Note: the PDK is modified. The flow below ran on IHP SG13G2 with a modified .lib file, in which the cells' delays, pin capacitances and power were randomly rescaled. The results are therefore not those of the original IHP SG13G2. The other PDK files (.lef, .gds, wire RC) are unchanged.

<file path="src/rtl/exec_alu_sequencer_pkg.sv">
// Shared constants for the Y86-64 execute-stage sequencer: instruction codes,
// ALU control encodings, status codes and the stack pointer step.
package exec_alu_sequencer_pkg;

  localparam logic [3:0] IHALT   = 4'h0;
  localparam logic [3:0] INOP    = 4'h1;
  localparam logic [3:0] IRRMOVQ = 4'h2;
  localparam logic [3:0] IIRMOVQ = 4'h3;
  localparam logic [3:0] IRMMOVQ = 4'h4;
  localparam logic [3:0] IMRMOVQ = 4'h5;
  localparam logic [3:0] IOPQ    = 4'h6;
  localparam logic [3:0] IJXX    = 4'h7;
  localparam logic [3:0] ICALL   = 4'h8;
  localparam logic [3:0] IRET    = 4'h9;
  localparam logic [3:0] IPUSHQ  = 4'hA;
  localparam logic [3:0] IPOPQ   = 4'hB;

  localparam logic [3:0] FN_OP_MAX = 4'd3;

  localparam int unsigned STACK_STEP = 8;

  typedef enum logic [1:0] {
    ALU_ADD = 2'b00,
    ALU_SUB = 2'b01,
    ALU_AND = 2'b10,
    ALU_XOR = 2'b11
  } alu_ctrl_e;

  typedef enum logic [1:0] {
    STAT_AOK = 2'b00,
    STAT_HLT = 2'b01,
    STAT_INS = 2'b10
  } stat_e;

  // Only conditional moves and jumps carry a meaningful Cnd.
  function automatic logic uses_cnd(input logic [3:0] icode);
    return (icode == IRRMOVQ) || (icode == IJXX);
  endfunction

endpackage

</file>
<file path="src/rtl/exec_alu_sequencer_if.sv">
// Bundle of decode input, ALU initiator, memory-stage output and CC signals.
// master = the sequencer, slave = its environment (decode, ALU, memory stage).
interface exec_alu_sequencer_if #(
  parameter int W = 64
);
  logic         in_valid;
  logic         in_ready;
  logic [3:0]   icode;
  logic [3:0]   ifun;
  logic [W-1:0] valA;
  logic [W-1:0] valB;
  logic [W-1:0] valC;
  logic         flush;
  logic [1:0]   alu_ctrl;
  logic [W-1:0] alu_a;
  logic [W-1:0] alu_b;
  logic [W-1:0] alu_out;
  logic         alu_of;
  logic         out_valid;
  logic         out_ready;
  logic [W-1:0] out_valE;
  logic         out_cnd;
  logic [3:0]   out_icode;
  logic [1:0]   out_stat;
  logic         cc_zf;
  logic         cc_sf;
  logic         cc_of;

  modport master (
    input  in_valid, icode, ifun, valA, valB, valC, flush, alu_out, alu_of, out_ready,
    output in_ready, alu_ctrl, alu_a, alu_b, out_valid, out_valE, out_cnd, out_icode,
           out_stat, cc_zf, cc_sf, cc_of
  );

  modport slave (
    output in_valid, icode, ifun, valA, valB, valC, flush, alu_out, alu_of, out_ready,
    input  in_ready, alu_ctrl, alu_a, alu_b, out_valid, out_valE, out_cnd, out_icode,
           out_stat, cc_zf, cc_sf, cc_of
  );
endinterface

</file>
<file path="src/rtl/exec_alu_sequencer_cond_eval.sv">
// Y86 condition evaluation from ZF/SF/OF; flags function codes above 6 as invalid.
module exec_alu_sequencer_cond_eval (
  input  logic [3:0] i_ifun,
  input  logic       i_zf,
  input  logic       i_sf,
  input  logic       i_of,
  output logic       o_cnd,
  output logic       o_invalid
);
  logic w_lt;

  assign w_lt = i_sf ^ i_of;

  always_comb begin
    o_cnd     = 1'b0;
    o_invalid = 1'b0;
    case (i_ifun)
      4'd0:    o_cnd = 1'b1;
      4'd1:    o_cnd = w_lt | i_zf;
      4'd2:    o_cnd = w_lt;
      4'd3:    o_cnd = i_zf;
      4'd4:    o_cnd = ~i_zf;
      4'd5:    o_cnd = ~w_lt;
      4'd6:    o_cnd = ~w_lt & ~i_zf;
      default: o_invalid = 1'b1;
    endcase
  end
endmodule

</file>
<file path="src/rtl/exec_alu_sequencer.sv">
// Execute-stage front end: drives the external ALU, keeps the condition codes
// and hands results to the memory stage through a one-entry valid/ready register.
module exec_alu_sequencer #(
  parameter int          W          = 64,
  parameter int unsigned STACK_STEP = exec_alu_sequencer_pkg::STACK_STEP
) (
  input logic                  clk,
  input logic                  rst,
  exec_alu_sequencer_if.master io_bus
);
  import exec_alu_sequencer_pkg::*;

  alu_ctrl_e    w_ctrl;
  logic [W-1:0] w_a;
  logic [W-1:0] w_b;
  logic [W-1:0] w_step;
  logic [W-1:0] w_neg_step;
  stat_e        w_stat;
  logic         w_in_ready;
  logic         w_accept;
  logic         w_commit;
  logic         w_cc_upd;
  logic         w_cnd_raw;
  logic         w_cnd_inv;
  logic         w_cnd;

  logic         r_vld_p1;
  logic [W-1:0] r_valE_p1;
  logic         r_cnd_p1;
  logic [3:0]   r_icode_p1;
  stat_e        r_stat_p1;
  logic         r_halted;
  logic         r_zf;
  logic         r_sf;
  logic         r_of;

  assign w_step     = W'(STACK_STEP);
  assign w_neg_step = ~w_step + 1'b1;

  // Stage 0: operand/control selection, condition and status decode
  always_comb begin
    w_ctrl = ALU_ADD;
    w_a    = '0;
    w_b    = '0;
    case (io_bus.icode)
      IOPQ: begin
        w_ctrl = alu_ctrl_e'(io_bus.ifun[1:0]);
        w_a    = io_bus.valB;
        w_b    = io_bus.valA;
      end
      IRRMOVQ:          w_a = io_bus.valA;
      IIRMOVQ:          w_a = io_bus.valC;
      IRMMOVQ, IMRMOVQ: begin
        w_a = io_bus.valB;
        w_b = io_bus.valC;
      end
      ICALL, IPUSHQ: begin
        w_a = io_bus.valB;
        w_b = w_neg_step;
      end
      IRET, IPOPQ: begin
        w_a = io_bus.valB;
        w_b = w_step;
      end
      default: ;
    endcase
  end

  exec_alu_sequencer_cond_eval u_cond_eval (
    .i_ifun    (io_bus.ifun),
    .i_zf      (r_zf),
    .i_sf      (r_sf),
    .i_of      (r_of),
    .o_cnd     (w_cnd_raw),
    .o_invalid (w_cnd_inv)
  );

  assign w_cnd = uses_cnd(io_bus.icode) & w_cnd_raw;

  always_comb begin
    w_stat = STAT_AOK;
    if (io_bus.icode == IHALT) begin
      w_stat = STAT_HLT;
    end else if ((io_bus.icode > IPOPQ) ||
                 ((io_bus.icode == IOPQ) && (io_bus.ifun > FN_OP_MAX)) ||
                 (uses_cnd(io_bus.icode) && w_cnd_inv)) begin
      w_stat = STAT_INS;
    end
  end

  assign w_in_ready = ~r_halted & (~r_vld_p1 | io_bus.out_ready);
  assign w_accept   = io_bus.in_valid & w_in_ready;
  assign w_commit   = w_accept & ~io_bus.flush;
  assign w_cc_upd   = w_commit & (io_bus.icode == IOPQ) & (io_bus.ifun <= FN_OP_MAX);

  // Stage 1: result register, condition codes and sticky halt
  always_ff @(posedge clk) begin
    if (rst) begin
      r_vld_p1   <= 1'b0;
      r_valE_p1  <= '0;
      r_cnd_p1   <= 1'b0;
      r_icode_p1 <= '0;
      r_stat_p1  <= STAT_AOK;
      r_halted   <= 1'b0;
      r_zf       <= 1'b1;
      r_sf       <= 1'b0;
      r_of       <= 1'b0;
    end else begin
      if (io_bus.flush) begin
        r_vld_p1 <= 1'b0;
      end else if (w_accept) begin
        r_vld_p1 <= 1'b1;
      end else if (io_bus.out_ready) begin
        r_vld_p1 <= 1'b0;
      end

      if (w_commit) begin
        r_valE_p1  <= io_bus.alu_out;
        r_cnd_p1   <= w_cnd;
        r_icode_p1 <= io_bus.icode;
        r_stat_p1  <= w_stat;
        if (w_stat != STAT_AOK) begin
          r_halted <= 1'b1;
        end
      end

      if (w_cc_upd) begin
        r_zf <= (io_bus.alu_out == '0);
        r_sf <= io_bus.alu_out[W-1];
        r_of <= io_bus.alu_of;
      end
    end
  end

  assign io_bus.in_ready  = w_in_ready;
  assign io_bus.alu_ctrl  = w_ctrl;
  assign io_bus.alu_a     = w_a;
  assign io_bus.alu_b     = w_b;
  assign io_bus.out_valid = r_vld_p1;
  assign io_bus.out_valE  = r_valE_p1;
  assign io_bus.out_cnd   = r_cnd_p1;
  assign io_bus.out_icode = r_icode_p1;
  assign io_bus.out_stat  = r_stat_p1;
  assign io_bus.cc_zf     = r_zf;
  assign io_bus.cc_sf     = r_sf;
  assign io_bus.cc_of     = r_of;

endmodule

</file>
<file path="src/flat_wrapper.sv">
// flat-port wrapper written by rule: the top's interface ports become plain ports
module exec_alu_sequencer_flat import exec_alu_sequencer_pkg::*;
#(
  parameter int          W          = 64,
  parameter int unsigned STACK_STEP = exec_alu_sequencer_pkg::STACK_STEP
)
  (clk, rst, io_bus_in_valid, io_bus_icode, io_bus_ifun, io_bus_valA, io_bus_valB, io_bus_valC, io_bus_flush, io_bus_alu_out, io_bus_alu_of, io_bus_out_ready, io_bus_in_ready, io_bus_alu_ctrl, io_bus_alu_a, io_bus_alu_b, io_bus_out_valid, io_bus_out_valE, io_bus_out_cnd, io_bus_out_icode, io_bus_out_stat, io_bus_cc_zf, io_bus_cc_sf, io_bus_cc_of);
  exec_alu_sequencer_if #(.W(W)) io_bus_i ();
  input logic clk;
  input logic rst;
  input wire logic [$bits(io_bus_i.in_valid)-1:0] io_bus_in_valid;
  input wire logic [$bits(io_bus_i.icode)-1:0] io_bus_icode;
  input wire logic [$bits(io_bus_i.ifun)-1:0] io_bus_ifun;
  input wire logic [$bits(io_bus_i.valA)-1:0] io_bus_valA;
  input wire logic [$bits(io_bus_i.valB)-1:0] io_bus_valB;
  input wire logic [$bits(io_bus_i.valC)-1:0] io_bus_valC;
  input wire logic [$bits(io_bus_i.flush)-1:0] io_bus_flush;
  input wire logic [$bits(io_bus_i.alu_out)-1:0] io_bus_alu_out;
  input wire logic [$bits(io_bus_i.alu_of)-1:0] io_bus_alu_of;
  input wire logic [$bits(io_bus_i.out_ready)-1:0] io_bus_out_ready;
  output wire logic [$bits(io_bus_i.in_ready)-1:0] io_bus_in_ready;
  output wire logic [$bits(io_bus_i.alu_ctrl)-1:0] io_bus_alu_ctrl;
  output wire logic [$bits(io_bus_i.alu_a)-1:0] io_bus_alu_a;
  output wire logic [$bits(io_bus_i.alu_b)-1:0] io_bus_alu_b;
  output wire logic [$bits(io_bus_i.out_valid)-1:0] io_bus_out_valid;
  output wire logic [$bits(io_bus_i.out_valE)-1:0] io_bus_out_valE;
  output wire logic [$bits(io_bus_i.out_cnd)-1:0] io_bus_out_cnd;
  output wire logic [$bits(io_bus_i.out_icode)-1:0] io_bus_out_icode;
  output wire logic [$bits(io_bus_i.out_stat)-1:0] io_bus_out_stat;
  output wire logic [$bits(io_bus_i.cc_zf)-1:0] io_bus_cc_zf;
  output wire logic [$bits(io_bus_i.cc_sf)-1:0] io_bus_cc_sf;
  output wire logic [$bits(io_bus_i.cc_of)-1:0] io_bus_cc_of;
  assign io_bus_i.in_valid = io_bus_in_valid;
  assign io_bus_i.icode = io_bus_icode;
  assign io_bus_i.ifun = io_bus_ifun;
  assign io_bus_i.valA = io_bus_valA;
  assign io_bus_i.valB = io_bus_valB;
  assign io_bus_i.valC = io_bus_valC;
  assign io_bus_i.flush = io_bus_flush;
  assign io_bus_i.alu_out = io_bus_alu_out;
  assign io_bus_i.alu_of = io_bus_alu_of;
  assign io_bus_i.out_ready = io_bus_out_ready;
  assign io_bus_in_ready = io_bus_i.in_ready;
  assign io_bus_alu_ctrl = io_bus_i.alu_ctrl;
  assign io_bus_alu_a = io_bus_i.alu_a;
  assign io_bus_alu_b = io_bus_i.alu_b;
  assign io_bus_out_valid = io_bus_i.out_valid;
  assign io_bus_out_valE = io_bus_i.out_valE;
  assign io_bus_out_cnd = io_bus_i.out_cnd;
  assign io_bus_out_icode = io_bus_i.out_icode;
  assign io_bus_out_stat = io_bus_i.out_stat;
  assign io_bus_cc_zf = io_bus_i.cc_zf;
  assign io_bus_cc_sf = io_bus_i.cc_sf;
  assign io_bus_cc_of = io_bus_i.cc_of;
  exec_alu_sequencer #(.W(W), .STACK_STEP(STACK_STEP)) u_core (.clk(clk), .rst(rst), .io_bus(io_bus_i));
endmodule
</file>
<file path="config.mk">
export PLATFORM = ihp-sg13g2
export DESIGN_NAME = exec_alu_sequencer_flat
export DESIGN_NICKNAME = d
export VERILOG_FILES = /design/src/rtl/exec_alu_sequencer_pkg.sv /design/src/rtl/exec_alu_sequencer_if.sv /design/src/rtl/exec_alu_sequencer_cond_eval.sv /design/src/rtl/exec_alu_sequencer.sv /design/src/flat_wrapper.sv
export SDC_FILE = /design/constraint.sdc
export NUM_CORES = 1
export LEC_CHECK = 0
export ABC_AREA = 1
export ABC_CLOCK_PERIOD_IN_PS = 2080
export BUFFER_PORTS_ARGS = -buffer_cell sg13g2_buf_2
export CAP_MARGIN = 10
export CORE_MARGIN = 18
export CORE_UTILIZATION = 40
export DETAILED_ROUTE_END_ITERATION = 10
export GPL_TIMING_DRIVEN = 0
export LIB_FILES = /design/modified/sg13g2_stdcell_typ_1p20V_25C.lib
export PLACE_DENSITY = 0.76
export RECOVER_POWER = 100
export SLEW_MARGIN = 20
export SYNTH_ARGS = -nofsm -noshare
export SYNTH_HDL_FRONTEND = slang
export SYNTH_SLANG_ARGS = --single-unit
</file>
<file path="constraint.sdc">
create_clock -name clk -period 2.08 [get_ports clk]
set_clock_uncertainty 0.2 [all_clocks]
set_input_delay 0.208 -clock clk [delete_from_list [all_inputs] [get_ports clk]]
set_output_delay 0.208 -clock clk [all_outputs]
set_load 0.1 [all_outputs]
</file>
<file path="ihp-sg13g2_excerpts/config.mk">
# Some lines of ihp-sg13g2/config.mk
# A value set with ?= is a default, which the design's own settings replace.
export DONT_USE_CELLS += \
sg13g2_lgcp_1 \
sg13g2_sighold \
sg13g2_slgcp_1 \
sg13g2_dfrbp_2
export CORE_MARGIN ?= 17.5
export PLACE_DENSITY ?= 0.65
export MIN_ROUTING_LAYER    ?= Metal2
export MAX_ROUTING_LAYER    ?= Metal5
</file>
<file path="ihp-sg13g2_excerpts/tech.lef">
# Some lines of ihp-sg13g2/lef/sg13g2_tech.lef
LAYER Metal2
  TYPE ROUTING ;
  DIRECTION VERTICAL ;
  PITCH 0.48 ;
  WIDTH 0.20 ;
END Metal2
LAYER Metal3
  TYPE ROUTING ;
  DIRECTION HORIZONTAL ;
  PITCH 0.42 ;
  WIDTH 0.20 ;
END Metal3
LAYER Metal4
  TYPE ROUTING ;
  DIRECTION VERTICAL ;
  PITCH 0.48 ;
  WIDTH 0.20 ;
END Metal4
LAYER Metal5
  TYPE ROUTING ;
  DIRECTION HORIZONTAL ;
  PITCH 0.42 ;
  WIDTH 0.20 ;
END Metal5
# Some lines of ihp-sg13g2/lef/sg13g2_stdcell.lef
SITE CoreSite
  CLASS CORE ;
  SIZE 0.48 BY 3.78 ;
END CoreSite
</file>
<file path="ihp-sg13g2_excerpts/setRC.tcl">
# Some lines of ihp-sg13g2/setRC.tcl
# kohm/um and pF/um, for estimates until the routed wires are extracted.
set_layer_rc -layer Metal2 -resistance 2.53519E-03 -capacitance 1.69121E-04
set_layer_rc -layer Metal3 -resistance 1.54329E-03 -capacitance 1.82832E-04
set_layer_rc -layer Metal4 -resistance 6.31424E-04 -capacitance 1.66454E-04
set_layer_rc -layer Metal5 -resistance 6.84051E-04 -capacitance 8.57431E-05
set_wire_rc -signal -resistance 2.07259E-03 -capacitance 1.73072E-04
set_wire_rc -clock -resistance 2.48603E-03 -capacitance 1.44812E-04
</file>
<file path="ihp-sg13g2_excerpts/modified/cells.lib">
/* Modified .lib (not the original IHP SG13G2 values) */
/* An excerpt, not the whole library; the values are the modified ones that the flow read. Cells:
   for some kinds of gate, the type with the most instances after synthesis (run 1). Some cells of
   the worst setup path after layout (run 1) are included. Delay tables are given for some arcs of
   that path, cut to the rows and columns near its slews and loads. The other tables are samples,
   cut to their first index points. Everything else is left out. */
/* /design/modified/sg13g2_stdcell_typ_1p20V_25C.lib (modified) */
library (sg13g2_stdcell_typ_1p20V_25C) {
  delay_model : table_lookup;
  capacitive_load_unit (1,pf);
  leakage_power_unit : "1pW";
  time_unit : "1ns";
  voltage_unit : "1V";
  input_threshold_pct_fall : 50;
  input_threshold_pct_rise : 50;
  nom_voltage : 1.2;
  output_threshold_pct_fall : 50;
  output_threshold_pct_rise : 50;
  slew_lower_threshold_pct_fall : 20;
  slew_lower_threshold_pct_rise : 20;
  slew_upper_threshold_pct_fall : 80;
  slew_upper_threshold_pct_rise : 80;
  power_lut_template (POWER_7x7ds1) {
    variable_1 : input_transition_time;
    variable_2 : total_output_net_capacitance;
  }
  lu_table_template (TIMING_DELAY_7x7ds1) {
    variable_1 : input_net_transition;
    variable_2 : total_output_net_capacitance;
  }
  power_lut_template (passive_POWER_7x1ds1) {
    variable_1 : input_transition_time;
  }
  cell (sg13g2_a21oi_1) {
    area : 9.072;
    cell_leakage_power : 247.27;
    pin (Y) {
      direction : "output";
      function : "!((A1*A2)+B1)";
      timing () {
        related_pin : "A1";
        timing_sense : negative_unate;
        timing_type : combinational;
        cell_rise (TIMING_DELAY_7x7ds1) {
          index_1 ("0.0186, 0.0966, 0.174");
          index_2 ("0.001, 0.0234, 0.039");
          values ( \
            "0.0431574, 0.164407, 0.247237", \
            "0.066836, 0.194269, 0.277489", \
            "0.0797977, 0.219376, 0.303655" \
          );
        }
      }
    }
    pin (A1) {
      direction : "input";
      capacitance : 0.00319476;
      rise_capacitance : 0.00316508;
      fall_capacitance : 0.00322444;
    }
    pin (A2) {
      direction : "input";
      capacitance : 0.00323246;
      rise_capacitance : 0.00328157;
      fall_capacitance : 0.00318335;
    }
    pin (B1) {
      direction : "input";
      capacitance : 0.00305099;
      rise_capacitance : 0.00312573;
      fall_capacitance : 0.00297626;
    }
  }
  cell (sg13g2_buf_2) {
    area : 9.072;
    cell_leakage_power : 448.416;
    pin (X) {
      direction : "output";
      function : "A";
    }
    pin (A) {
      direction : "input";
      capacitance : 0.00275022;
      rise_capacitance : 0.00279615;
      fall_capacitance : 0.0027043;
    }
  }
  cell (sg13g2_buf_4) {
    area : 14.5152;
    pin (X) {
      direction : "output";
      function : "A";
      timing () {
        related_pin : "A";
        timing_sense : positive_unate;
        timing_type : combinational;
        cell_rise (TIMING_DELAY_7x7ds1) {
          index_1 ("0.0186, 0.0966, 0.174");
          index_2 ("0.001, 0.0936");
          values ( \
            "0.0793662, 0.164049", \
            "0.126069, 0.212076", \
            "0.159117, 0.247894" \
          );
        }
      }
    }
    pin (A) {
      direction : "input";
      capacitance : 0.00388726;
      rise_capacitance : 0.00405216;
      fall_capacitance : 0.00372237;
    }
  }
  cell (sg13g2_dfrbpq_1) {
    area : 48.9888;
    cell_leakage_power : 1215.03;
    pin (Q) {
      direction : "output";
      function : "IQ";
      timing () {
        related_pin : "CLK";
        timing_sense : non_unate;
        timing_type : rising_edge;
        cell_rise (TIMING_DELAY_7x7ds1) {
          index_1 ("0.0186, 0.0966");
          index_2 ("0.001, 0.0234");
          values ( \
            "0.112545, 0.15952", \
            "0.139596, 0.186985" \
          );
        }
      }
    }
    pin (CLK) {
      direction : "input";
      capacitance : 0.00240962;
      rise_capacitance : 0.00258333;
      fall_capacitance : 0.00220696;
      internal_power () {
        rise_power (passive_POWER_7x1ds1) {
          index_1 ("0.0186, 0.0966");
          values ( \
            "0.00762229, 0.00735574" \
          );
        }
      }
    }
    pin (D) {
      direction : "input";
      capacitance : 0.00123507;
      rise_capacitance : 0.00122629;
      fall_capacitance : 0.00124386;
    }
    pin (RESET_B) {
      direction : "input";
      capacitance : 0.00442539;
      rise_capacitance : 0.00443403;
      fall_capacitance : 0.00441819;
    }
    ff (IQ,IQN) {
      clear : "RESET_B'";
      clocked_on : "CLK";
      next_state : "D";
    }
  }
  cell (sg13g2_inv_1) {
    area : 5.4432;
    cell_leakage_power : 110.886;
    pin (Y) {
      direction : "output";
      function : "!(A)";
    }
    pin (A) {
      direction : "input";
      capacitance : 0.00298215;
      rise_capacitance : 0.00303597;
      fall_capacitance : 0.00292834;
    }
  }
  cell (sg13g2_inv_2) {
    area : 7.2576;
    pin (Y) {
      direction : "output";
      function : "!(A)";
      timing () {
        related_pin : "A";
        timing_sense : negative_unate;
        timing_type : combinational;
        cell_rise (TIMING_DELAY_7x7ds1) {
          index_1 ("0.0186, 0.0966");
          index_2 ("0.001, 0.0468");
          values ( \
            "0.015736, 0.0741858", \
            "0.0296239, 0.11151" \
          );
        }
      }
    }
    pin (A) {
      direction : "input";
      capacitance : 0.00590188;
      rise_capacitance : 0.00600746;
      fall_capacitance : 0.00579628;
    }
  }
  cell (sg13g2_nand2_1) {
    area : 7.2576;
    cell_leakage_power : 151.117;
    pin (Y) {
      direction : "output";
      function : "!(A*B)";
      internal_power () {
        related_pin : "B";
        rise_power (POWER_7x7ds1) {
          index_1 ("0.0186, 0.0966, 0.174");
          index_2 ("0.001, 0.0234, 0.039");
          values ( \
            "0.00235932, 0.00253777, 0.00250792", \
            "0.00217481, 0.00237313, 0.00237941", \
            "0.00231552, 0.00229854, 0.00234342" \
          );
        }
      }
    }
    pin (A) {
      direction : "input";
      capacitance : 0.0024819;
      rise_capacitance : 0.00251777;
      fall_capacitance : 0.00244603;
    }
    pin (B) {
      direction : "input";
      capacitance : 0.00256118;
      rise_capacitance : 0.00266259;
      fall_capacitance : 0.00245977;
    }
  }
  cell (sg13g2_nand3_1) {
    area : 9.072;
    pin (Y) {
      direction : "output";
      function : "!(A*B*C)";
      timing () {
        related_pin : "A";
        timing_sense : negative_unate;
        timing_type : combinational;
        cell_rise (TIMING_DELAY_7x7ds1) {
          index_1 ("0.0186, 0.0966");
          index_2 ("0.001, 0.0234");
          values ( \
            "0.0197263, 0.0688281", \
            "0.0379565, 0.101923" \
          );
        }
      }
    }
    pin (A) {
      direction : "input";
      capacitance : 0.0024766;
      rise_capacitance : 0.00250754;
      fall_capacitance : 0.00244567;
    }
    pin (B) {
      direction : "input";
      capacitance : 0.00258816;
      rise_capacitance : 0.00267882;
      fall_capacitance : 0.0024975;
    }
    pin (C) {
      direction : "input";
      capacitance : 0.00256209;
      rise_capacitance : 0.00266621;
      fall_capacitance : 0.00245796;
    }
  }
  cell (sg13g2_nor2_1) {
    area : 7.2576;
    cell_leakage_power : 223.893;
    pin (Y) {
      direction : "output";
      function : "!(A+B)";
      timing () {
        related_pin : "A";
        timing_sense : negative_unate;
        timing_type : combinational;
        cell_rise (TIMING_DELAY_7x7ds1) {
          index_1 ("0.0186, 0.0966");
          index_2 ("0.001, 0.0234, 0.039");
          values ( \
            "0.0444648, 0.183292, 0.278458", \
            "0.0695472, 0.216282, 0.311768" \
          );
        }
      }
    }
    pin (A) {
      direction : "input";
      capacitance : 0.00361841;
      rise_capacitance : 0.00358449;
      fall_capacitance : 0.00365232;
    }
    pin (B) {
      direction : "input";
      capacitance : 0.00347368;
      rise_capacitance : 0.0035614;
      fall_capacitance : 0.00338595;
    }
  }
  cell (sg13g2_o21ai_1) {
    area : 9.072;
    cell_leakage_power : 217.821;
    pin (Y) {
      direction : "output";
      function : "!((A1+A2)*B1)";
      timing () {
        related_pin : "A1";
        timing_sense : negative_unate;
        timing_type : combinational;
        cell_rise (TIMING_DELAY_7x7ds1) {
          index_1 ("0.0186, 0.0966");
          index_2 ("0.001, 0.0234");
          values ( \
            "0.0755309, 0.252699", \
            "0.107744, 0.289316" \
          );
        }
      }
      internal_power () {
        related_pin : "B1";
        rise_power (POWER_7x7ds1) {
          index_1 ("0.0186, 0.0966, 0.174");
          index_2 ("0.001, 0.0234");
          values ( \
            "0.00167436, 0.0021821", \
            "0.00152273, 0.00194875", \
            "0.00166932, 0.00180573" \
          );
        }
      }
    }
    pin (A1) {
      direction : "input";
      capacitance : 0.00377614;
      rise_capacitance : 0.00387988;
      fall_capacitance : 0.00367239;
    }
    pin (A2) {
      direction : "input";
      capacitance : 0.00374147;
      rise_capacitance : 0.00395084;
      fall_capacitance : 0.0035321;
    }
    pin (B1) {
      direction : "input";
      capacitance : 0.00359479;
      rise_capacitance : 0.00369557;
      fall_capacitance : 0.003494;
    }
  }
  cell (sg13g2_tiehi) {
    area : 7.2576;
    cell_leakage_power : 138.778;
    pin (L_HI) {
      direction : "output";
      function : "1";
    }
  }
  cell (sg13g2_xor2_1) {
    area : 14.5152;
    cell_leakage_power : 353;
    pin (X) {
      direction : "output";
      function : "(A^B)";
      timing () {
        related_pin : "A";
        timing_sense : non_unate;
        timing_type : combinational;
        cell_rise (TIMING_DELAY_7x7ds1) {
          index_1 ("0.0186, 0.0966, 0.174");
          index_2 ("0.001, 0.0234, 0.039");
          values ( \
            "0.0546154, 0.17732, 0.261361", \
            "0.0812258, 0.208103, 0.292417", \
            "0.0975105, 0.234016, 0.319036" \
          );
        }
      }
    }
    pin (A) {
      direction : "input";
      capacitance : 0.00672197;
      rise_capacitance : 0.00680197;
      fall_capacitance : 0.00664195;
    }
    pin (B) {
      direction : "input";
      capacitance : 0.00600866;
      rise_capacitance : 0.00610362;
      fall_capacitance : 0.00591371;
    }
  }
}
</file>
(results with the modified .lib)
After elaboration in Yosys (flattened, before gate mapping). Cells that the tools add are included.

Input bits: 270. Logic and storage cells: 69. Flip-flop bits (word level): 76.

Eq/ne operators: 16. Reduce and logical (&&, ||, !) cells: 17. Magnitude comparators: 3. Mux-type cells: 9. Bitwise gates (word level): 15.

Operators with widths (number): case mux 64 bit (4 select lines) (1); case mux 64 bit (3 select lines) (1); zero test 64 bit (1); == test 4 x 3 -> 1 bit, second input constant (7); == test 4 x 2 -> 1 bit, second input constant (4); == test 4 bit, second input constant (4); OR reduction 7 bit (2); zero test 4 bit (2); OR reduction 2 bit (4); AND 1 bit (7); case mux 1 bit (7 select lines) (1); two-way mux 2 bit (3); inverter 1 bit (5); == test 4 x 1 -> 1 bit, second input constant (1); > comparator 4 x 2 -> 1 bit, second input constant (1); > comparator 4 bit, second input constant (1); less-or-equal comparator 4 x 2 -> 1 bit, second input constant (1); nonzero test 2 bit (2); logical OR 1 bit (3); two-way mux 1 bit (3); logical AND 1 bit (2); OR 1 bit (2); AND reduction 2 bit (1); bitwise XOR 1 bit (1).

Depth between registers and ports, before layout. Gate-level depths: netlist (run 1).

Word-level depth: 9. Depth in mapped cells: 12.

Cells and area by module. From an unflattened synthesis (run 1), not the netlist that was laid out.

Cells, all modules: 957. Area total of the unflattened synthesis: 10686.8 µm².

By module, submodules not included: exec_alu_sequencer (times used 1, area each 10494.5 µm², cells each 934); exec_alu_sequencer_cond_eval (times used 1, area each 192.3 µm², cells each 23).

Least setup slack after synthesis (run 1). OpenSTA, ideal clock, no wires.

Kind: input port to output port. Start point: in io_bus_icode[3]. End point: out io_bus_alu_b[0]. Path buffers: 0. Arrival: 1235 ps. Slack: 437 ps. Stages: 5. Required time: 1672 ps. Path through: inv_2 -> nand2_1 -> inv_1 -> nand2_2 -> o21ai_1.

Longest elaborated chain between the ends: 3. Elaborated cells on any way between the ends: 11.

Ends and longest elaborated chain: start, declared (line flat_wrapper.sv:12) `input wire logic [$bits(io_bus_i.icode)-1:0] io_bus_icode;`; == test 4 bit / == test 4 x 3 -> 1 bit (equally long branches) (line exec_alu_sequencer.sv:45) `case (io_bus.icode)`; OR reduction 2 bit (line exec_alu_sequencer.sv:45); case mux 64 bit (4 select lines) (*) (line exec_alu_sequencer.sv:45); end, declared (line flat_wrapper.sv:24) `output wire logic [$bits(io_bus_i.alu_b)-1:0] io_bus_alu_b;`.

Mark *: on every way between the ends. The rest lies on a longest branch, timed or not.

Final worst setup path (run 1).
Start point: in io_bus_icode[3]. End point: out io_bus_alu_a[7].

Longest elaborated chain between the ends: 3. Elaborated cells on any way between the ends: 11.

Ends and longest elaborated chain: == test 4 x 3 -> 1 bit / == test 4 bit (equally long branches) (line exec_alu_sequencer.sv:45); OR reduction 7 bit (no line); case mux 64 bit (3 select lines) (*) (line exec_alu_sequencer.sv:45); end, declared (line flat_wrapper.sv:23) `output wire logic [$bits(io_bus_i.alu_a)-1:0] io_bus_alu_a;`.

Marked as above.

Use of the excerpt's cells after synthesis (run 1).
Instances and area: nand2_1 (number 373, area 2707.1 µm²); nand3_1 (number 138, area 1251.9 µm²); inv_1 (number 98, area 533.4 µm²); dfrbpq_1 (number 76, area 3723.1 µm²); o21ai_1 (number 72, area 653.2 µm²); a21oi_1 (number 67, area 607.8 µm²); nor2_1 (number 46, area 333.8 µm²); buf_2 (number 24, area 217.7 µm²); buf_4 (number 12, area 174.2 µm²); inv_2 (number 5, area 36.3 µm²); xor2_1 (number 1, area 14.5 µm²); tiehi (number 1, area 7.3 µm²); other types (8) (number 43, area 595.1 µm²); total (number 956, area 10855.6 µm²).

Slew, load and delay along the final worst setup path (run 1). With extracted wires. A load is pins plus wire; the timer also models wire resistance, so a delay can differ from the table's value at that load.

Kind: input port to output port. Arrival at the input port: 0.2080 ns.

Arcs: buf_2 (arc A -> X, edges fall -> fall, wire delay to the input 0.0003 ns, input slew 0.0007 ns, fanout 4, load capacitance 0.0227 pF, arc delay 0.0912 ns); inv_2 (arc A -> Y, edges fall -> rise, wire delay to the input 0.0005 ns, input slew 0.0516 ns, fanout 3, load capacitance 0.0116 pF, arc delay 0.0374 ns); nand2_1 (arc A -> Y, edges rise -> fall, wire delay to the input 0.0001 ns, input slew 0.0312 ns, fanout 2, load capacitance 0.0116 pF, arc delay 0.0612 ns); o21ai_1 (arc A1 -> Y, edges fall -> rise, wire delay to the input 0.0001 ns, input slew 0.0596 ns, fanout 1, load capacitance 0.0057 pF, arc delay 0.1302 ns); buf_4 (arc A -> X, edges rise -> rise, wire delay to the input 0.0001 ns, input slew 0.1044 ns, fanout 3, load capacitance 0.0132 pF, arc delay 0.1408 ns); buf_1 (arc A -> X, edges rise -> rise, wire delay to the input 0.0000 ns, input slew 0.0377 ns, fanout 8, load capacitance 0.0422 pF, arc delay 0.1971 ns); buf_2 (arc A -> X, edges rise -> rise, wire delay to the input 0.0003 ns, input slew 0.1981 ns, fanout 3, load capacitance 0.0209 pF, arc delay 0.1734 ns); buf_1 (arc A -> X, edges rise -> rise, wire delay to the input 0.0002 ns, input slew 0.0645 ns, fanout 8, load capacitance 0.0369 pF, arc delay 0.1933 ns); nand2_1 (arc A -> Y, edges rise -> fall, wire delay to the input 0.0007 ns, input slew 0.1744 ns, fanout 1, load capacitance 0.0045 pF, arc delay 0.0671 ns); nand3_1 (arc A -> Y, edges fall -> rise, wire delay to the input 0.0000 ns, input slew 0.0487 ns, fanout 1, load capacitance 0.0072 pF, arc delay 0.0420 ns); buf_2 (arc A -> X, edges rise -> rise, wire delay to the input 0.0001 ns, input slew 0.0384 ns, fanout 1, load capacitance 0.1070 pF, arc delay 0.2450 ns).

Arrival: 1.5915 ns. Required time: 1.6720 ns. Slack: 0.0805 ns.

(results with the modified .lib)
==> run summary, run 1 <==
Crit path time final: 2.00 ns
# fillers: 1456
ANT nets after route: 0
Clk buf depth: 2
Power per cell area: 290 mW/mm²
IO Port Bufs: 475
Die area: 0.0403 mm²
Commonest non-fill, non-tap cell in the layout: nand2_1
Reg2reg end: u_core.io_bus.out_valE[37]$_SDFFE_PP0P_
Max-cap violations: 0
Slew @ Worst Pin: 0.522 ns
VDD IR max: 6.41 mV
Initial DRC count: 702
CP cell instances: buf_2, inv_2, nand2_1, o21ai_1, buf_4, buf_1, buf_2, buf_1, nand2_1, nand3_1, buf_2
R2R setup slack: 0.40 ns
Chip Width: 201 µm
FMAX: 500 MHz
Initial core utilization: 40.7%
Post-synthesis sequential area ratio: 34.3%
Worst path required time: 1.67 ns
DR vias/cell: 5.71
Pins over their slew limit: 0
Post-Place Setup Slack: -0.107 ns
Dpl hpwl: 42700 µm
Status: complete, but fails checks
Htree depth: 4
Cell variety after synth: 20
Hold Vio Cnt, Final: 0
N_taps: 0
Crit. path cell count: 11
CP Capture Type: primary output
Min-Delay Endpoint: u_core.io_bus.cc_of$_SDFFE_PP0P_
Residual DRC: 0
Fraction of layout cells with a size suffix above 1: 26.8%
Worst hold start: io_bus_ifun[3]
Most frequent cells in the layout: nand2_1 (374), buf_2 (369), buf_1 (184)
Worst path arrival time: 1.59 ns
Type of origin of the critical path: primary input
Final Util: 67.5%
Yosys reg bits: 76
Area used by multi-input combinational logic: 0.00571 mm²
Reg2reg path depth: 11
TritonCTS Buffers: 17
Net count, final: 1934
Slew margin rel.: 79.2%
Sequential Area: 0.00372 mm²
Largest net degree at the start of global routing: 17
DR pass1 iterations: 4
Most frequent CP cell: buf_2
# IOs: 476
Pins over their fanout limit: 1
Clk Latency, worst-skew pair: 0.33 ns
HP Class: in2reg
Post-Syn Instances: 956
Final Setup Violations: 0
Root buffer cell: buf_8
Final worst setup slack: 0.0805 ns
Post-CTS setup buffer count: 0
First-pass GRT wire length: 74500 µm
Vias in the first global route: 9191
Crit path max-delay family: buffers and inverters
Area of the core: 0.0267 mm²
Antenna cell count: 0
Total grt overflow: 0
Period utilization: 96.1%
Row cnt: 43
Worst r2r src: u_core.io_bus.out_valid$_SDFFE_PP0P_
Pleak: 1580 nW
Worst-path maximum fanout: 8
Final Wtd Congestion: 0.703
Die H: 201 µm
Min-Delay Path Depth: 5
CP Buf/Inv Count: 7
P&R area growth vs syn: 66.0%
Worst path slowest cell: buf_2
Via Count: 9514
Crit Path Category: in2out
Clk sinks: 76
Failing checks: fanout limit
CTS tree: built
Routed WL per cell: 32.5 µm
Routed WL: 54100 µm
Clk pin slew, worst setup/hold paths: 0.03 ns
Cell Area, Synth: 0.0109 mm²
Gr usage total: 17.1%
Synth warn: 1
Syn avg cell area: 11.4 µm²
CP max stage delay: 0.25 ns
Antenna violations before repair: 0
how the worst max path moves through the flow:
stage / startpoint / to / slack [ns]
finish: io_bus_icode[3] / io_bus_alu_a[7] / 0.08
global route: io_bus_icode[2] / io_bus_alu_a[52] / -0.01
CTS: io_bus_icode[3] / io_bus_alu_b[46] / 0.01
detailed placement: io_bus_icode[3] / io_bus_alu_b[41] / -0.11
global placement: io_bus_icode[3] / io_bus_alu_b[41] / 0.39
floorplan: io_bus_icode[3] / io_bus_alu_b[0] / 0.44
per-layer routing:
| metal | global-route usage, % | wire length (µm) | up-vias |
|---|---|---|---|
| Metal5 | 0.590 | 485 | - |
| Metal4 | 2.32 | 5150 | 20 |
| Metal3 | 26.5 | 23300 | 592 |
| Metal2 | 40.7 | 25200 | 4480 |
| Metal1 | - | - | 4422 |
logic make-up after synthesis:
family	share of synthesized area (%)
compound gates	11.7
xor+xnor	0.134
buf+inv	13.0
flops	34.3
other cells	0.0669
simple gates	40.7
layout make-up:
| class | count | share of cell area (%) |
|---|---|---|
| clock buffers | 21 | 4.32 |
| repair buffers | 614 | 33.9 |
| inverters | 104 | 3.21 |
| tie cells | 76 | 3.06 |
| flip-flops and latches | 76 | 20.7 |
| multi-input cells | 711 | 31.7 |
| plain buffers | 64 | 3.21 |
synth_stat cells (all sizes together):
| library cell | n | area share [%] |
|---|---|---|
| dfrbpq | 76 | 34 |
| buf | 64 | 7.7 |
| a21o | 1 | 0.12 |
| nand4 | 3 | 0.30 |
| nand2 | 376 | 25 |
| xor2 | 1 | 0.13 |
| a21oi | 67 | 5.6 |
| nand2b | 7 | 0.58 |
| o21ai | 72 | 6.0 |
| nor2 | 46 | 3.1 |
| inv | 104 | 5.3 |
| nand3 | 138 | 12 |
| tiehi | 1 | 0.067 |
worst register-to-register path: stages (launching register included):
cell and delay, ns:
dfrbpq_1 0.13, nand2_2 0.04, nand3_1 0.04, inv_2 0.03, nand2_1 0.04, buf_8 0.09
buf_1 0.13, buf_2 0.19, buf_1 0.19, buf_1 0.25, o21ai_1 0.14, a21oi_1 0.10
power breakdown:
part	switching, W	internal, W
logic	0.00145	0.000524
clock network	0.000518	0.00126
registers	0.0000312	0.00144
what timing repair did:
item	in CTS	in global routing
hold endpoints to repair	76	0
resized for setup	5	68
hold buffers	75	0
setup endpoints to repair	11	95
per-stage QoR:
| stage | TNS, ns | hold slack (ns) | total power (W) | std cells | cell area, µm² |
|---|---|---|---|---|---|
| 6_report | 0 | 0.0139 | 0.00523 | 1666 | 18000 |
| 5_1_grt | -0.0187 | 0.0229 | 0.00538 | 1666 | 18000 |
| 4_1_cts | 0 | 0.00725 | 0.00520 | 1666 | 18200 |
| 3_5_place_dp | -0.671 | 0.0102 | 0.00335 | 1570 | 16200 |
| 3_3_place_gp | 0 | 0.00856 | 0.00330 | 1506 | 15700 |
| 2_1_floorplan | 0 | 0.0829 | 0.00275 | 1031 | 11400 |
registers in the layout (all words and copies together), names as in the netlist:
signal / flops
u_core.io_bus.out_valE: 64
u_core.io_bus.out_icode: 4
u_core.io_bus.out_stat: 2
u_core.io_bus.cc_of: 1
u_core.io_bus.cc_sf: 1
u_core.io_bus.cc_zf: 1
u_core.io_bus.out_cnd: 1
u_core.io_bus.out_valid: 1
u_core.r_halted: 1
Power figures use the tool's default switching activity.
==> run 2, diff against run 1 <==
--- a/config.mk
+++ b/config.mk
@@ -14,2 +14,3 @@
 export DETAILED_ROUTE_END_ITERATION = 10
+export GPL_ROUTABILITY_DRIVEN = 0
 export GPL_TIMING_DRIVEN = 0
@@ -21,2 +22,3 @@
 export SYNTH_HDL_FRONTEND = slang
+export SYNTH_HIERARCHICAL = 1
 export SYNTH_SLANG_ARGS = --single-unit
--- a/constraint.sdc
+++ b/constraint.sdc
@@ -4,2 +4,2 @@
 set_output_delay 0.208 -clock clk [all_outputs]
-set_load 0.1 [all_outputs]
+set_load 0.02 [all_outputs]
(results with the modified .lib)
==> run summary, run 2 <==
Status: complete, but fails checks
Failing checks: fanout limit
CTS tree: built
Post-Syn Instances: 957 (+0.10%)
N_taps: 0 (unchanged)
Antenna violations before repair: 0 (unchanged)
Post-Place Setup Slack: 0.0827 ns (+0.190 ns)
Dpl hpwl: 40100 µm (-6.1%)
Hold Vio Cnt, Final: 0 (unchanged)
Chip Width: 199 µm (-0.64%)
Clk pin slew, worst setup/hold paths: 0.03 ns (about the same)
Worst r2r src: u_core/io_bus.out_valid$_SDFFE_PP0P_
Root buffer cell: buf_8
Cell variety after synth: 21 (+5.0%)
IO Port Bufs: 474 (-0.21%)
Via Count: 9090 (-4.5%)
Cell Area, Synth: 0.0107 mm² (-1.6%)
Post-synth top area cell: dfrbpq_1
Initial DRC count: 627 (-11%)
Largest cells by area after synthesis: dfrbpq_1 (35%), nand2_1 (34%), nand3_1 (11%), a21oi_1 (5.7%), buf_2 (3.5%)
Die H: 199 µm (-0.64%)
Reg2reg end: u_core/io_bus.out_valE[1]$_SDFFE_PP0P_
Pins over their slew limit: 0 (unchanged)
First-pass GRT wire length: 68900 µm (-7.5%)
R2R setup slack: 0.22 ns (-0.18 ns)
TritonCTS Buffers: 17 (unchanged)
Post-synthesis sequential area ratio: 34.8% (+0.54 points)
VDD IR max: 6.51 mV (+1.6%)
Residual DRC: 0 (unchanged)
Slew margin rel.: 89.5% (+10 points)
Clk Latency, worst-skew pair: 0.34 ns (about the same)
Row cnt: 43 (unchanged)
Synth cell count leaders: nand2_1 (508), nand3_1 (135), dfrbpq_1 (76)
Crit Path Category: in2out
Worst path required time: 1.67 ns (about the same)
Reg2reg path depth: 11 (unchanged)
# IOs: 476 (unchanged)
Share of the synthesized area in the top cell type: 34.8% (+0.54 points)
Crit path capture: io_bus_alu_a[26]
DR vias/cell: 5.44 (-4.7%)
Pins over their fanout limit: 1 (unchanged)
Worst path arrival time: 1.57 ns (-0.02 ns)
Vias in the first global route: 8692 (-5.4%)
Routed WL: 49700 µm (-8.3%)
Final worst setup slack: 0.0980 ns (+0.0175 ns)
Crit path time final: 1.98 ns (-0.0175 ns)
RSZ-0062 raised after global routing: no
Max reg flops: 64 (unchanged)
Yosys reg bits: 76 (unchanged)
Worst-path maximum fanout: 8 (unchanged)
Clk sinks: 76 (unchanged)
Antenna cell count: 0 (unchanged)
Synth Flop Type: dfrbpq_1
Max-cap violations: 0 (unchanged)
FMAX: 505 MHz (+0.89%)
Power per cell area: 238 mW/mm² (-18%)
HP Class: in2reg
Routed WL per cell: 29.7 µm (-8.5%)
Net count, final: 1938 (+0.21%)
ANT nets after route: 0 (unchanged)
Htree depth: 4 (unchanged)
Type of origin of the critical path: primary input
Final Setup Violations: 0 (unchanged)
Period utilization: 95.3% (-0.84 points)
Slew @ Worst Pin: 0.263 ns (-0.259 ns)
Setup TNS: 0 ns (unchanged)
DR pass1 iterations: 5 (+1)
P&R area growth vs syn: 65.7%
Pleak: 1560 nW (-1.1%)
Gr usage total: 15.7% (-1.4 points)
Fraction of layout cells with a size suffix above 1: 22.3% (-4.6 points)
Commonest non-fill, non-tap cell in the layout: nand2_1
Area of the core: 0.0265 mm² (-0.59%)
Initial core utilization: 40.3% (-0.40 points)
Largest net degree at the start of global routing: 17 (unchanged)
Clk buf depth: 2 (unchanged)
Die area: 0.0398 mm² (-1.3%)
Total grt overflow: 0 (unchanged)
Synth warn: 5 (+4)
Syn avg cell area: 11.2 µm² (-1.7%)
CP Capture Type: primary output
Worst setup startpoint: io_bus_icode[3]
Count leader, synth: nand2_1
Most frequent cells in the layout: nand2_1 (508), buf_2 (339), buf_1 (260)
-- run 2: critical path: stages --
cell     delay, ns
buf_2         0.09
inv_2         0.04
nand2_1       0.07
nor2_1        0.07
buf_1         0.14
buf_1         0.25
buf_1         0.21
buf_1         0.25
nand2_1       0.07
nand3_1       0.04
buf_1         0.14
-- run 2: cells by family (layout without fill, tap and decap cells) --
group                  count (synthesis)  after routing  synth area share (%)
AO/OA/AOI/OAI                         74             74                  6.35
buffers and inverters                 98            736                  7.78
flip-flops                            76             76                  34.8
other                                  1             76                0.0679
AND/OR/NAND/NOR                      708            708                  51.0
-- run 2: layout make-up --
type	instances	area, µm²
multi-input cells	782	6120
flip-flops and latches	76	3720
clock buffers	21	778
fillers	1490	8810
plain buffers	63	544
inverters	35	196
tie cells	76	552
repair buffers	617	5800
-- run 2: metal layers --
layer,up-vias,wire length [µm],track usage (%)
Metal3,496,22600,24.6
Metal5,-,148,0.0975
Metal2,4147,23000,38.2
Metal4,18,3860,1.66
Metal1,4429,-,-
-- run 2: metrics by stage --
stage          hold WS, ns  utilization, %  instance area (µm²)  power [W]  std cells
2_1_floorplan       0.0474               -                11200    0.00187       1032
4_1_cts            0.00242            68.2                18100    0.00424       1670
3_5_place_dp        0.0188            60.2                16000    0.00241       1568
3_3_place_gp        0.0155            58.5                15500    0.00237       1506
6_report           0.00891            66.8                17700    0.00422       1670
5_1_grt             0.0288            66.8                17700    0.00435       1670
-- run 2: timing repair --
| action | in CTS | in global routing |
|---|---|---|
| setup endpoints to repair | 0 | 6 |
| hold endpoints to repair | 75 | 0 |
| gates resized for setup | 0 | 1 |
| hold buffers | 81 | 0 |
| setup buffers | 0 | 0 |
-- run 2: worst min path at each step --
stage,from,slack [ns],endpoint,cells past startpoint
2_1_floorplan,u_core/io_bus.out_icode[1]$_SDFFE_PP0P_,0.05,u_core/io_bus.out_icode[1]$_SDFFE_PP0P_,2
3_3_place_gp,u_core/io_bus.out_valE[25]$_SDFFE_PP0P_,0.02,u_core/io_bus.out_valE[25]$_SDFFE_PP0P_,2
3_5_place_dp,u_core/io_bus.out_valE[56]$_SDFFE_PP0P_,0.02,u_core/io_bus.out_valE[56]$_SDFFE_PP0P_,2
4_1_cts,rst,0.002,u_core/io_bus.cc_sf$_SDFFE_PP0P_,4
5_1_grt,rst,0.03,u_core/io_bus.cc_sf$_SDFFE_PP0P_,4
6_report,rst,0.009,u_core/io_bus.cc_sf$_SDFFE_PP0P_,4
-- run 2: where the power goes --
part	switching [W]	total, W	internal (W)
clock network	0.000472	0.00173	0.00126
registers	0.0000227	0.00144	0.00142
logic	0.000576	0.00104	0.000465
==> run 3, diff against run 2 <==
Settings changed: PLACE_DENSITY 0.76 to not set, PLACE_DENSITY_LB_ADDON set to 0.1.
(results with the modified .lib)
==> run summary, run 3 (synthesis results as in run 2) <==
Status: complete, but fails checks
Failing checks: fanout limit
Via Count: 8999 (-1.0%)
Largest net degree at the start of global routing: 17 (unchanged)
Sw frac: 25.1% (-0.25 points)
Dpl hpwl: 39200 µm (-2.2%)
# fillers: 1537 (+3.2%)
Antenna violations before repair: 0 (unchanged)
Initial DRC count: 638 (+1.8%)
Clk network pwr share: 41.3% (+0.2 points)
Power per cell area: 236 mW/mm² (-0.79%)
Max-cap violations: 0 (unchanged)
Crit Path Category: in2out
Type of origin of the critical path: primary input
# IOs: 476 (unchanged)
Logic pwr share: 24.4% (-0.3 points)
Seq pwr share: 34.3% (about the same)
Most frequent cells in the layout: nand2_1 (509), buf_2 (327), buf_1 (272)
HP Class: in2reg
Power after layout: 0.00420 W (-0.38%)
Max reg flops: 64 (unchanged)
Hold Vio Cnt, Final: 0 (unchanged)
DR pass1 iterations: 5 (unchanged)
RSZ-0062 raised after global routing: no
Worst-path maximum fanout: 8 (unchanged)
Residual DRC: 0 (unchanged)
Initial core utilization: 40.3% (unchanged)
Post-Layout Cell Count: 1676 (+0.36%)
Clk buf depth: 2 (unchanged)
TritonCTS Buffers: 17 (unchanged)
Clk sinks: 76 (unchanged)
Vias in the first global route: 8576 (-1.3%)
N_taps: 0 (unchanged)
Clk Latency, worst-skew pair: 0.34 ns (about the same)
CP max stage delay: 0.23 ns (-0.02 ns)
Clk pin slew, worst setup/hold paths: 0.03 ns (about the same)
Post-CTS setup buffer count: 0 (unchanged)
Routed WL per cell: 28.3 µm (-4.7%)
Post-Place Setup Slack: 0.127 ns (+0.0439 ns)
Setup TNS: 0 ns (unchanged)
Die area: 0.0398 mm² (unchanged)
Chip Width: 199 µm (unchanged)
Worst path required time: 1.67 ns (about the same)
Gr usage total: 15.2% (-0.58 points)
Row cnt: 43 (unchanged)
Cell internal pwr: 0.00314 W (about the same)
Commonest non-fill, non-tap cell in the layout: nand2_1
Total grt overflow: 0 (unchanged)
First-pass GRT wire length: 66500 µm (-3.4%)
CP Capture Type: primary output
Final Setup Violations: 0 (unchanged)
CP cell instances: buf_2, inv_2, nand2_2, o21ai_1, buf_1, buf_1, buf_1, buf_1, nand2_1, nand3_1, buf_1
NetSw: 0.00106 W (-1.4%)
Net count, final: 1944 (+0.31%)
Final worst setup slack: 0.115 ns (+0.0174 ns)
Antenna cell count: 0 (unchanged)
Slew margin rel.: 89.6% (+0.14 points)
Fraction of layout cells with a size suffix above 1: 21.4% (-0.86 points)
VDD IR max: 5.58 mV (-14%)
CTS tree: built
Worst path slowest cell: buf_1
Routed WL: 47500 µm (-4.4%)
Pins over their slew limit: 0 (unchanged)
Period utilization: 94.5% (-0.83 points)
DR vias/cell: 5.37 (-1.4%)
Pleak: 1530 nW (-2.4%)
Final Util: 67.0% (+0.27 points)
Htree depth: 4 (unchanged)
Die H: 199 µm (unchanged)
Crit path max-delay family: buffers and inverters
CP Buf/Inv Count: 7 (unchanged)
Slew @ Worst Pin: 0.260 ns (-0.00350 ns)
IO Port Bufs: 474 (unchanged)
FMAX: 509 MHz (+0.88%)
Most frequent CP cell: buf_1
DP Cell Count: 1568 (unchanged)
Area of the core: 0.0265 mm² (unchanged)
ANT nets after route: 0 (unchanged)
Pins over their fanout limit: 1 (unchanged)
P&R area growth vs syn: 66.4%
Root buffer cell: buf_8
Worst path arrival time: 1.56 ns (about the same)
Crit path time final: 1.96 ns (-0.0174 ns)
run 3: layout make-up:
type / instances / area [µm²] / share of cell area (%)
multi-input cells: 782 / 6120 / 34.4
flip-flops and latches: 76 / 3720 / 20.9
repair buffers: 623 / 5880 / 33.1
clock buffers: 21 / 778 / 4.38
inverters: 35 / 196 / 1.10
plain buffers: 63 / 539 / 3.03
tie cells: 76 / 552 / 3.10
run 3: repair_timing:
item                                   CTS  global route
setup endpoints to repair                0             2
resized for setup                        0             1
hold buffers                            87             0
endpoints found under the hold margin   76             0
run 3: worst min-delay path, delay by kind of cell:
kind                   cells  cell delay, ns
buffers and inverters      2            0.10
and+or+nand+nor            5            0.13
AOI/OAI and AO/OA          1            0.09
run 3: final timing paths:
| kind | startpoint | end | slack [ns] | cells past startpoint |
|---|---|---|---|---|
| worst max-delay path | io_bus_icode[3] | io_bus_alu_a[60] | 0.12 | 11 |
| worst min-delay path | io_bus_ifun[2] | u_core/io_bus.out_cnd$_SDFFE_PP0P_ | 0.02 | 8 |
| worst max register to register | u_core/io_bus.out_valid$_SDFFE_PP0P_ | u_core/io_bus.out_icode[2]$_SDFFE_PP0P_ | 0.34 | 11 |
| worst min register to register | u_core/io_bus.out_valE[45]$_SDFFE_PP0P_ | u_core/io_bus.out_valE[45]$_SDFFE_PP0P_ | 0.02 | 2 |
run 3: power groups by stage:
stage                     Sequential [W]  Combinational [W]  Clock [W]
final                            0.00144            0.00103    0.00173
after global routing             0.00144            0.00110    0.00182
after CTS                        0.00144            0.00106    0.00176
after detailed placement         0.00145           0.000955          0
after global placement           0.00145           0.000920          0
after floorplan                  0.00148           0.000387          0
run 3: through the flow:
stage          hold slack (ns)  cell area (µm²)
6_report                0.0203            17800
4_1_cts                0.00158            18200
2_1_floorplan           0.0474            11200
3_3_place_gp            0.0149            15500
5_1_grt                0.00946            17800
3_5_place_dp            0.0179            16000
run 3: layer usage:
| metal | vias up | GRT usage [%] | wire, µm |
|---|---|---|---|
| Metal2 | 4197 | 38.1 | 23400 |
| Metal3 | 345 | 23.6 | 21400 |
| Metal5 | - | 0 | 0 |
| Metal4 | 0 | 0.446 | 2700 |
| Metal1 | 4457 | - | - |
